--- config.mk ---
export PLATFORM = ihp-sg13g2
export DESIGN_NAME = instruction_assembler_flat
export DESIGN_NICKNAME = d
export VERILOG_FILES = /design/src/rtl/instruction_assembler_pkg.sv /design/src/rtl/instruction_assembler_if.sv /design/src/rtl/instruction_assembler.sv /design/src/flat_wrapper.sv
export SDC_FILE = /design/constraint.sdc
export NUM_CORES = 1
export LEC_CHECK = 0
export ABC_AREA = 0
export CAP_MARGIN = 5
export CELL_PAD_IN_SITES_DETAIL_PLACEMENT = 1
export CELL_PAD_IN_SITES_GLOBAL_PLACEMENT = 1
export CORE_UTILIZATION = 43
export DETAILED_ROUTE_END_ITERATION = 7
export DONT_BUFFER_PORTS = 1
export HOLD_SLACK_MARGIN = 0.08
export PLACE_DENSITY_LB_ADDON = 0.05
export SLEW_MARGIN = 25
export SYNTH_ARGS = -nofsm -noshare
export SYNTH_HDL_FRONTEND = slang
export SYNTH_SLANG_ARGS = --single-unit
--- constraint.sdc ---
create_clock -name clk -period 2.2 [get_ports clk]
set_input_delay 0.11 -clock clk [delete_from_list [all_inputs] [get_ports clk]]
set_output_delay 0.11 -clock clk [all_outputs]
set_load 0.01 [all_outputs]
--- src/rtl/instruction_assembler_pkg.sv ---
// ---------------------------------------------------------------------------
// instruction_pkg : shared state type, defaults and operand-count decode
// Rev 1.0
// ---------------------------------------------------------------------------
`default_nettype none

package instruction_pkg;

  typedef enum logic [1:0] {
    OPCODE  = 2'd0,
    OPERAND = 2'd1,
    FULL    = 2'd2
  } state_t;

  localparam int DEFAULT_DATA_WIDTH = 8;
  localparam int DEFAULT_LEN_LSB    = 6;
  localparam int DEFAULT_LEN_WIDTH  = 2;

  function automatic int unsigned len_field_of(
    input logic [31:0] op,
    input int unsigned lsb   = DEFAULT_LEN_LSB,
    input int unsigned width = DEFAULT_LEN_WIDTH
  );
    return (op >> lsb) & ((32'd1 << width) - 32'd1);
  endfunction

  // Shared with the sequencer decoder so both agree on the clamp.
  function automatic int unsigned operand_count_of(
    input logic [31:0] op,
    input int unsigned max_ops = 2,
    input int unsigned lsb     = DEFAULT_LEN_LSB,
    input int unsigned width   = DEFAULT_LEN_WIDTH
  );
    int unsigned field;
    field = len_field_of(op, lsb, width);
    return (field > max_ops) ? max_ops : field;
  endfunction

endpackage

`default_nettype wire

--- src/rtl/instruction_assembler_if.sv ---
// ---------------------------------------------------------------------------
// instruction_assembler_if : byte stream in, assembled instruction out
// Optional: INSTRUCTION_ASSEMBLER_ILLEGAL_EN adds the illegal flag. Rev 1.0
// ---------------------------------------------------------------------------
`default_nettype none

interface instruction_assembler_if #(
  parameter int DATA_WIDTH   = 8,
  parameter int MAX_OPERANDS = 2
);
  localparam int CNT_W = $clog2(MAX_OPERANDS + 1);

  logic                               flush;
  logic                               byte_valid;
  logic                               byte_ready;
  logic [DATA_WIDTH-1:0]              byte_in;
  logic                               instr_valid;
  logic                               instr_ack;
  logic [DATA_WIDTH-1:0]              opcode;
  logic [MAX_OPERANDS*DATA_WIDTH-1:0] operand;
  logic [CNT_W-1:0]                   operand_count;
`ifdef INSTRUCTION_ASSEMBLER_ILLEGAL_EN
  logic                               illegal;

  modport master (
    output flush, byte_valid, byte_in, instr_ack,
    input  byte_ready, instr_valid, opcode, operand, operand_count, illegal
  );
  modport slave (
    input  flush, byte_valid, byte_in, instr_ack,
    output byte_ready, instr_valid, opcode, operand, operand_count, illegal
  );
`else
  modport master (
    output flush, byte_valid, byte_in, instr_ack,
    input  byte_ready, instr_valid, opcode, operand, operand_count
  );
  modport slave (
    input  flush, byte_valid, byte_in, instr_ack,
    output byte_ready, instr_valid, opcode, operand, operand_count
  );
`endif

endinterface

`default_nettype wire

--- src/rtl/instruction_assembler.sv ---
// ---------------------------------------------------------------------------
// instruction_assembler : builds opcode + 0..MAX_OPERANDS operand instructions
// Optional: INSTRUCTION_ASSEMBLER_ILLEGAL_EN flags over-range length fields. Rev 1.0
// ---------------------------------------------------------------------------
`default_nettype none

module instruction_assembler
  import instruction_pkg::*;
#(
  parameter int DATA_WIDTH   = DEFAULT_DATA_WIDTH,
  parameter int MAX_OPERANDS = 2,
  parameter int LEN_LSB      = DEFAULT_LEN_LSB,
  parameter int LEN_WIDTH    = DEFAULT_LEN_WIDTH
) (
  input  logic                  clk,
  input  logic                  reset,
  instruction_assembler_if.slave bus
);

  localparam int CNT_W = $clog2(MAX_OPERANDS + 1);
  localparam int IDX_W = (MAX_OPERANDS > 1) ? $clog2(MAX_OPERANDS) : 1;

  state_t                             r_state;
  state_t                             w_next_state;
  logic [IDX_W-1:0]                   r_index;
  logic [DATA_WIDTH-1:0]              r_opcode;
  logic [MAX_OPERANDS*DATA_WIDTH-1:0] r_operand;
  logic [CNT_W-1:0]                   r_operand_count;
  logic                               w_accept;
  logic                               w_last_operand;
  logic [CNT_W-1:0]                   w_count_in;

  assign w_accept       = bus.byte_valid && (r_state != FULL);
  assign w_count_in     = CNT_W'(operand_count_of(32'(bus.byte_in), MAX_OPERANDS,
                                                  LEN_LSB, LEN_WIDTH));
  assign w_last_operand = (32'(r_index) + 32'd1) == 32'(r_operand_count);

  always_ff @(posedge clk) begin
    if (reset) begin
      r_state <= OPCODE;
    end else begin
      r_state <= w_next_state;
    end
  end

  always_comb begin
    w_next_state = r_state;
    if (bus.flush) begin
      w_next_state = OPCODE;
    end else begin
      case (r_state)
        OPCODE:  if (bus.byte_valid) w_next_state = (w_count_in == '0) ? FULL : OPERAND;
        OPERAND: if (bus.byte_valid && w_last_operand) w_next_state = FULL;
        FULL:    if (bus.instr_ack) w_next_state = OPCODE;
        default: w_next_state = OPCODE;
      endcase
    end
  end

  always_comb begin
    bus.byte_ready    = (r_state != FULL);
    bus.instr_valid   = (r_state == FULL);
    bus.opcode        = r_opcode;
    bus.operand       = r_operand;
    bus.operand_count = r_operand_count;
  end

  // Flush only rewinds the index; the last instruction stays visible on the outputs.
  always_ff @(posedge clk) begin
    if (reset) begin
      r_index         <= '0;
      r_opcode        <= '0;
      r_operand       <= '0;
      r_operand_count <= '0;
    end else if (bus.flush) begin
      r_index <= '0;
    end else if (w_accept) begin
      if (r_state == OPCODE) begin
        r_opcode        <= bus.byte_in;
        r_operand       <= '0;
        r_index         <= '0;
        r_operand_count <= w_count_in;
      end else begin
        r_operand[r_index*DATA_WIDTH +: DATA_WIDTH] <= bus.byte_in;
        if (!w_last_operand) begin
          r_index <= r_index + 1'b1;
        end
      end
    end
  end

`ifdef INSTRUCTION_ASSEMBLER_ILLEGAL_EN
  logic r_illegal;
  logic w_field_illegal;

  assign w_field_illegal = len_field_of(32'(bus.byte_in), LEN_LSB, LEN_WIDTH)
                           > 32'(MAX_OPERANDS);
  assign bus.illegal     = r_illegal;

  always_ff @(posedge clk) begin
    if (reset || bus.flush) begin
      r_illegal <= 1'b0;
    end else if (w_accept && (r_state == OPCODE)) begin
      r_illegal <= w_field_illegal;
    end
  end
`endif

endmodule

`default_nettype wire
--- src/flat_wrapper.sv ---
// flat-port wrapper written by rule: the top's interface ports become plain ports
module instruction_assembler_flat import instruction_pkg::*;
#(
  parameter int DATA_WIDTH   = DEFAULT_DATA_WIDTH,
  parameter int MAX_OPERANDS = 2,
  parameter int LEN_LSB      = DEFAULT_LEN_LSB,
  parameter int LEN_WIDTH    = DEFAULT_LEN_WIDTH
)
  (clk, reset, bus_flush, bus_byte_valid, bus_byte_in, bus_instr_ack, bus_byte_ready, bus_instr_valid, bus_opcode, bus_operand, bus_operand_count);
  instruction_assembler_if #(.DATA_WIDTH(DATA_WIDTH), .MAX_OPERANDS(MAX_OPERANDS)) bus_i ();
  input  logic clk;
  input  logic reset;
  input wire logic [$bits(bus_i.flush)-1:0] bus_flush;
  input wire logic [$bits(bus_i.byte_valid)-1:0] bus_byte_valid;
  input wire logic [$bits(bus_i.byte_in)-1:0] bus_byte_in;
  input wire logic [$bits(bus_i.instr_ack)-1:0] bus_instr_ack;
  output wire logic [$bits(bus_i.byte_ready)-1:0] bus_byte_ready;
  output wire logic [$bits(bus_i.instr_valid)-1:0] bus_instr_valid;
  output wire logic [$bits(bus_i.opcode)-1:0] bus_opcode;
  output wire logic [$bits(bus_i.operand)-1:0] bus_operand;
  output wire logic [$bits(bus_i.operand_count)-1:0] bus_operand_count;
  assign bus_i.flush = bus_flush;
  assign bus_i.byte_valid = bus_byte_valid;
  assign bus_i.byte_in = bus_byte_in;
  assign bus_i.instr_ack = bus_instr_ack;
  assign bus_byte_ready = bus_i.byte_ready;
  assign bus_instr_valid = bus_i.instr_valid;
  assign bus_opcode = bus_i.opcode;
  assign bus_operand = bus_i.operand;
  assign bus_operand_count = bus_i.operand_count;
  instruction_assembler #(.DATA_WIDTH(DATA_WIDTH), .MAX_OPERANDS(MAX_OPERANDS), .LEN_LSB(LEN_LSB), .LEN_WIDTH(LEN_WIDTH)) u_core (.clk(clk), .reset(reset), .bus(bus_i));
endmodule
Word level (Yosys, flattened, before mapping)

Cells that the tools add are included.

Word-level logic and storage cells: 39
Bits in registers: 29
Output and inout port bits: 28

$lt $le $gt $ge: 1
Reduce and logical (&&, ||, !) cells: 9
Add/subtract/negate cells: 3
Bitwise operators: 1
Shifts and indexed selects: 2
Equality and inequality tests: 8
Multiplexer cells: 10

Operators by type and width:

| operator                  | count |
|---|---|
| $neg A4 Y34               | 1 |
| $shift A8 B34 Y16 const A | 1 |
| $shiftx A8 B34 Y16        | 1 |
| $eq A32 B2 Y1             | 1 |
| $bwmux W16                | 1 |
| $mux W16                  | 1 |
| $mux W2                   | 5 |
| $ne A2 B2 Y1 const B      | 4 |
| $pmux W2 S3               | 1 |
| $reduce_and A3 Y1         | 2 |
| $logic_not A2 Y1          | 2 |
| $reduce_and A2 Y1         | 2 |
| $add A1 B1 Y2 const B     | 1 |
| $eq A2 B1 Y1 const B      | 1 |
| $eq A2 B2 Y1 const B      | 1 |
| $gt A2 B2 Y1 const B      | 1 |
| $logic_and A1 B1 Y1       | 2 |
| $mux W1                   | 2 |
| $ne A2 B1 Y1 const B      | 1 |
| $reduce_or A2 Y1          | 1 |
| $add A1 B1 Y1 const B     | 1 |
| $not A1 Y1                | 1 |

Longest topological paths before layout

Gate-level depths: netlist of the first run.

Word-level depth: 6
Depth in mapped cells: 5
Depth with buffers taken out: 4

Worst setup path before layout of the first run

Ideal clock, no wire load.

Path kind: register to register
Start point: register u_core.r_state[1]
End point: register u_core.r_operand[0] (netlist: u_core.bus.operand[0])
Cell stages (with the launch flop): 6
Setup slack: 1.360 ns
Path buffers: 1
Setup time: 0.127 ns
Period minus slack after synthesis: 0.840 ns
Arrival: 0.713 ns
Required time: 2.073 ns
Path through: dfrbpq_1 > nor2b_2 > nor3_1 > or2_1 > buf_2 > o21ai_1

Cells in the longest elaborated chain, start to end: 3
Elaborated cells between the ends (all ways): 5
Classes of those cells: eq/ne (1); mux (1); reduce/logical (3)

RTL lines:

| what                           | line                        | text |
|---|---|---|
| start: declaration             | instruction_assembler.sv:23 | `state_t r_state;` |
| start signal: assignment       | instruction_assembler.sv:42 | `r_state <= w_next_state;` |
| $ne A2 B2 Y1                   | instruction_assembler.sv:33 | `assign w_accept = bus.byte_valid && (r_state != FULL);` |
| $logic_and A1 B1 Y1            | instruction_assembler.sv:33 |  |
| $reduce_and A2 Y1 (no line)    | n/a                         |  |
| end signal: indexed assignment | instruction_assembler.sv:84 | `r_operand[r_index*DATA_WIDTH +: DATA_WIDTH] <= bus.byte_in;` |
| end: declaration               | instruction_assembler.sv:27 | `logic [MAX_OPERANDS*DATA_WIDTH-1:0] r_operand;` |

Several ways; a longest one is shown, not always the timed one.
A chain may end at the register's enable or synchronous reset.

Worst setup path in the final report of the first run

Start point: input reset
End point: register u_core.r_state[1]

Cells in the longest elaborated chain, start to end: 1

RTL lines:

| what                       | line               | text |
|---|---|---|
| start: declaration         | flat_wrapper.sv:12 | `input logic reset;` |
| $reduce_or A2 Y1 (no line) | n/a                |  |

Every way passes these cells.

==> results of run 1 <==
==> critical path, cell delays in order <==
cell	delay (ns)
sg13g2_dlygate4sd3_1	0.42
sg13g2_buf_1	0.18
sg13g2_nor4_1	0.15
sg13g2_nand3_1	0.12
sg13g2_o21ai_1	0.05
sg13g2_dlygate4sd3_1	0.38
==> power by group through the flow <==
stage | clock network [mW] | registers (mW) | logic (mW)
after floorplan | 0 | 0.715 | 0.0333
after global placement | 0 | 0.718 | 0.0339
after detailed placement | 0 | 0.718 | 0.0348
after CTS | 0.195 | 0.708 | 0.0548
after global routing | 0.210 | 0.708 | 0.0625
final | 0.187 | 0.708 | 0.0555
==> worst max path at each step <==
stage / to / slack [ns]
3_3_place_gp: u_core.bus.operand[6] / 1.27
2_1_floorplan: u_core.bus.operand[0] / 1.36
3_5_place_dp: u_core.bus.operand[8] / 1.23
5_1_grt: u_core.r_state[1] / 0.79
6_report: u_core.r_state[1] / 0.87
4_1_cts: u_core.bus.opcode[2] / 0.96
==> stage by stage <==
step,utilization,worst slack (ns)
6_report,0.534,0.871
3_5_place_dp,0.475,1.23
2_1_floorplan,-,1.36
5_1_grt,0.534,0.793
3_3_place_gp,0.475,1.27
4_1_cts,0.532,0.965
==> cell type report <==
class / count / area (µm²) / share of cell area
inverter: 20 / 109 / 0.0387
tie: 28 / 203 / 0.0722
sequential: 28 / 1370 / 0.487
multi-input combinational: 90 / 807 / 0.287
timing repair buffer: 17 / 250 / 0.0890
clock buffer: 5 / 72.6 / 0.0258
==> layout by cell type (no fill, tap or decap), drive strengths merged <==
cell and count:
or3 1, nand3b 1, dlygate4sd3 14, and2 2, nor3 5, inv 20, a22oi 2, dfrbpq 28
nor4 1, nand2b 5, nand3 1, buf 8, nor2 1, a21oi 10, mux2 1, o21ai 20
or2 2, nor2b 4, nand2 34, tiehi 28
==> registers in the layout, indices dropped and copies added (netlist names) <==
| signal | flops |
|---|---|
| u_core.r_index | 1 |
| u_core.bus.operand_count | 2 |
| u_core.bus.opcode | 7 |
| u_core.r_state | 2 |
| u_core.bus.operand | 16 |
==> metal layers <==
layer	up-vias	GRT usage	wire length, µm
Metal5	-	0	0
Metal4	0	0	9
Metal3	4	0.0957	2250
Metal2	445	0.143	2560
Metal1	545	-	-
==> logic make-up after synthesis <==
group | count (synthesis)
and+or+nand+nor | 57
AOI/OAI and AO/OA | 32
DFF | 28
buffers and inverters | 25
muxes | 1
other | 1
==> out/qor.yml, run 1 <==
nets: 203
clk-insertion-delay-late_ns: 0.19
timing.fmax_ghz: 0.753
postSynthAreaPerCell_um2: 16.3
synth_simple_gate_area_frac: 0.211
number_of_distinct_library_cell_variants_in_the_gate_level_netlist_after_synthesis: 24
slew_viol_final: 0
placement.cell_area_mm2: 0.00251
floorplan.tapcells: 0
start_kind: "primary input"
critical_path.reg2reg.startpoint: "u_core.r_state[0]"
static-leakage-power_nw: 146
grt_use_total: 0.0581
fillers: 364
most_area_consuming_cells_after_synthesis: "sg13g2_dfrbpq_1 (58%), sg13g2_nand2_1 (11%), sg13g2_o21ai_1 (7.7%), sg13g2_inv_1 (4.6%), sg13g2_a21oi_1 (3.9%)"
drt_iter0_markers: 67
netlist.top_cell.by_area: "sg13g2_dfrbpq_1"
yosys.cell_count.top_type: "sg13g2_nand2_1"
combPwrFrac: 0.058
pwr_density_cell_mw_per_mm2: 338
reg2reg_to: "u_core.bus.opcode[2]"
routed-via-count: 994
critical_path_required_ns: 2.28
area_growth_syn_to_layout_pct: 19.8
drive_gt1_frac: 0.0585
dominant_combinational_cell_family_by_area_after_synthesis: "simple AND/OR/NAND/NOR gates"
drv_fanout: 0
grt_setup_unrepaired: "no"
ant_nets: 0
detailedPlacementHpwl_um: 3660
finalSetupViolCount: 0
drv_cap: 0
y_dimension_of_the_die_um: 109
core.rowCount: 19
post-route-drc-count: 0
worst_slew_pin_slew_ns: 0.279
cp_max_fo: 8
reg2regPathDepth: 5
min_period_ns: 1.33
place_congestion: 0.515
synthesis.yosys.warnings: 1
maximum_number_of_pins_on_one_net_before_global_route_repair: 12
cts-buffers-inserted: 5
vias_per_cell: 5.29
internal_power_summed_over_all_cells_mw: 0.809
clock_sink_count: 28
sequential_element_share_of_the_synthesized_area: 0.584
drt_pre_antenna_iters: 4
final-instance-count-excl-fill: 188
power.share.sequential: 0.745
timing.clock.skew_ns: 0.00588
post-cts-setup-buffer-count: 0
fin_total_pwr_mw: 0.951
finalHoldViolations: 0
synth_ff_type: "sg13g2_dfrbpq_1"
total_of_buffers_placed_on_input_and_output_ports: 0
floorplan.initialDensity: 0.445
post-place-cells: 168
cts.clk_slew.worst_paths_ns: 0.05
total_gr_overflow: 0
routed_wirelength_um: 4820
die_x_um: 109
floorplan.die_area_mm2: 0.0119
crit_path_end_kind: "flip-flop"
path_class: "in2reg"
coreArea_mm2: 0.00527
number_of_antenna_violations_at_the_first_check_in_global_routing: 0
hold-worst-slack_ns: 0.0860
headroom_to_the_max_slew_limit: 0.889
clock_tree.htree_level_count: 2
fin_crit_sh: 0.604
cts-root-buf: "sg13g2_buf_4"
peakVddDrop_uv: 1800
mappedNetlistArea_mm2: 0.00235
route.detailed.wl_per_inst_um: 25.6
min_to: "u_core.r_state[0]"
hold_depth: 2
min_from: "bus_byte_valid"
synthXorXnorAreaFrac: 0
grt_pass1_wl_um: 7470
switching_power_mw: 0.142
final_non_filler_cell_area_mm2: 0.00281
flip_flop_and_latch_count_after_synthesis: 28
syn_inst: 144
max-clock-path-buffers: 2
final.setup.tns_ns: 0
power.clock.fraction: 0.197
hp-class: "in2reg"
synth-compound-area-share: 0.125
critPathLaunch: "reset"
tritoncts_clock_tree: "built"
synth_mux_area_frac: 0.00772
post_cts_hold_buffer_count: 14
cp.arrival_ns: 1.41
worst_case_register_to_register_setup_slack_ns: 0.96
outcome: "finished, final reports clean"
power.share.switching: 0.149
floorplan.io_pins: 41
synthDominantCellAreaShare: 0.584
vias_in_the_first_global_route: 1059
netlist_top_cells_count: "sg13g2_nand2_1 (34), sg13g2_dfrbpq_1 (28), sg13g2_inv_1 (20), sg13g2_o21ai_1 (20), sg13g2_a21oi_1 (10)"
cts_repair_resize_count: 0
antenna-diode-count: 0
(Power assumes the default switching activity.)
==> run 2, diff against run 1 <==
--- a/config.mk
+++ b/config.mk
@@ -9,7 +9,7 @@
 export CAP_MARGIN = 5
 export CELL_PAD_IN_SITES_DETAIL_PLACEMENT = 1
 export CELL_PAD_IN_SITES_GLOBAL_PLACEMENT = 1
-export CORE_UTILIZATION = 43
+export CORE_UTILIZATION = 42
 export DETAILED_ROUTE_END_ITERATION = 7
 export DONT_BUFFER_PORTS = 1
 export HOLD_SLACK_MARGIN = 0.08
==> constraint.sdc (replaced) <==
create_clock -name clk -period 1.07 [get_ports clk]
set_input_delay 0.0535 -clock clk [delete_from_list [all_inputs] [get_ports clk]]
set_output_delay 0.0535 -clock clk [all_outputs]
set_load 0.01 [all_outputs]
==> run 2 against run 1 <==
Final cell count rose by 0.53%. Setup slack got worse by 0.74 ns. Clock skew rose by 0.0010 ns. Largest cell class unchanged.
==> out/qor.yml, run 2 (same netlist as run 1, synthesis figures left out) <==
post-route-drc-count: 0  # unchanged
post-place-cells: 170  # +1.2%
min_from: "bus_byte_valid"
vias_in_the_first_global_route: 1091  # +3.0%
clock_tree.htree_level_count: 2  # unchanged
drt_pre_antenna_iters: 4  # unchanged
layout_setup_ws_ns: 0.130  # -0.741 ns
ant_nets: 0  # unchanged
floorplan.io_pins: 41  # unchanged
fin_crit_sh: 0.878
cp_max_fo: 8  # unchanged
core.rowCount: 19  # unchanged
seq_area_mm2: 0.00137  # unchanged
maximum_number_of_pins_on_one_net_before_global_route_repair: 12  # unchanged
min_period_ns: 0.940
largest_register_ffs: 16  # unchanged
cts-buffers-inserted: 5  # unchanged
drive_gt1_frac: 0.0582  # -0.000310
post_cts_hold_buffer_count: 12  # -2
path_class: "reg2reg"
drv_cap: 0  # unchanged
crit_chain: "nand2b_1 > nor3_2 > nand2_1 > o21ai_1"
peakVddDrop_uv: 2710  # +50%
clk-insertion-delay-late_ns: 0.20  # about the same
multi_input_comb_area_um2: 807  # unchanged
worst_slew_pin_slew_ns: 0.251  # -0.0282 ns
pre_cts_slack_ns: 0.160  # -1.07 ns
clock_sink_count: 28  # unchanged
grt_pass1_wl_um: 7360  # -1.5%
critPathLaunch: "u_core.r_state[0]"
floorplan.initialDensity: 0.440  # -0.00575
drv_fanout: 0  # unchanged
slew_viol_final: 0  # unchanged
total_of_buffers_placed_on_input_and_output_ports: 0  # unchanged
critical_path_required_ns: 1.14  # -1.14 ns
critical_path.reg2reg.startpoint: "u_core.r_state[0]"
max-clock-path-buffers: 2  # unchanged
headroom_to_the_max_slew_limit: 0.900  # +0.0113
hp-class: "in2reg"
timing.fmax_ghz: 1.06
final.setup.tns_ns: 0  # unchanged
antenna-diode-count: 0  # unchanged
total_gr_overflow: 0  # unchanged
post-cts-setup-buffer-count: 0  # unchanged
floorplan.tapcells: 0  # unchanged
grt_setup_unrepaired: "no"
number_of_antenna_violations_at_the_first_check_in_global_routing: 0  # unchanged
vias_per_cell: 5.37  # +1.6%
route.detailed.wl_per_inst_um: 25.4  # -0.98%
cp.arrival_ns: 1.01  # -0.40 ns
place_congestion: 0.498  # -3.3%
nets: 204  # +0.49%
hold-worst-slack_ns: 0.110  # +0.0237 ns
outcome: "finished, final reports clean"
commonest_non_fill_non_tap_cells_in_the_layout: "sg13g2_nand2_1 (34), sg13g2_dfrbpq_1 (28), sg13g2_tiehi (28)"
routed_wirelength_um: 4800  # -0.46%
crit_path_top_delay_cell: "sg13g2_dfrbpq_1"
crit_path_end_kind: "flip-flop"
timing.clock.skew_ns: 0.00688  # +0.00101 ns
tritoncts_clock_tree: "built"
coreArea_mm2: 0.00534  # +1.3%
finalSetupViolCount: 0  # unchanged
static-leakage-power_nw: 153  # +4.8%
die_x_um: 110  # +0.80%
pwr_density_cell_mw_per_mm2: 698  # +110%
cts_repair_resize_count: 0  # unchanged
drt_iter0_markers: 26  # -61%
grt_use_total: 0.0570  # -0.00110
area_growth_syn_to_layout_pct: 19.3
y_dimension_of_the_die_um: 110  # +0.80%
routed-via-count: 1015  # +2.1%
start_kind: "flip-flop"
timing.critical_path.slowest_cell_delay_ns: 0.26  # -0.16 ns
fillers: 366  # +0.55%
finalHoldViolations: 0  # unchanged
cts-root-buf: "sg13g2_buf_4"
floorplan.die_area_mm2: 0.0121  # +1.6%
final-instance-count-excl-fill: 189  # +0.53%
cts.clk_slew.worst_paths_ns: 0.05  # about the same
detailedPlacementHpwl_um: 3660  # about the same
layout_commonest_cell: "sg13g2_nand2_1"
-- run 2: cell count changes in the layout (fill, tap and decap cells not counted) --
cell and delta:
sg13g2_dlygate4sd3_1 -2, sg13g2_buf_1 +3
-- run 2: cell type report --
class,count,share of cell area
Inverter,20,0.0388
Multi-Input combinational cell,90,0.288
Clock buffer,5,0.0259
Sequential cell,28,0.489
Tie cell,28,0.0725
Timing Repair Buffer,18,0.0854
-- run 2: metrics by stage --
stage | instance area, µm² | total power [mW] | utilization
finish | 2800 | 1.96 | 0.525
global route | 2800 | 2.03 | 0.525
CTS | 2790 | 1.97 | 0.522
detailed placement | 2520 | 1.55 | 0.472
global placement | 2520 | 1.55 | 0.472
floorplan | 2550 | 1.54 | -
-- run 2: path summary, 6_finish.rpt --
check / endpoint / cells past startpoint / slack [ns]
max: u_core.bus.operand[9] / 4 / 0.13
min: u_core.bus.operand_count[1] / 4 / 0.11
max reg2reg: u_core.bus.operand[9] / 4 / 0.13
min reg2reg: u_core.bus.opcode[6] / 2 / 0.33
-- run 2: critical path: cells and delay by family (launching register included) --
family | cells | cell delay, ns
AND/OR/NAND/NOR | 3 | 0.48
flip-flops | 1 | 0.26
AO/OA/AOI/OAI | 1 | 0.05
-- run 2: where the power goes --
part	total (mW)	switching, mW	internal, mW
Combinational	0.118	0.0667	0.0510
Clock	0.387	0.213	0.173
Sequential	1.45	0.0156	1.44
-- run 2: routing by layer --
layer	wire length [µm]	GRT usage	vias up
Metal1	-	-	545
Metal2	2560	0.145	464
Metal3	2190	0.0902	6
Metal4	41	0	0
Metal5	0	0	-
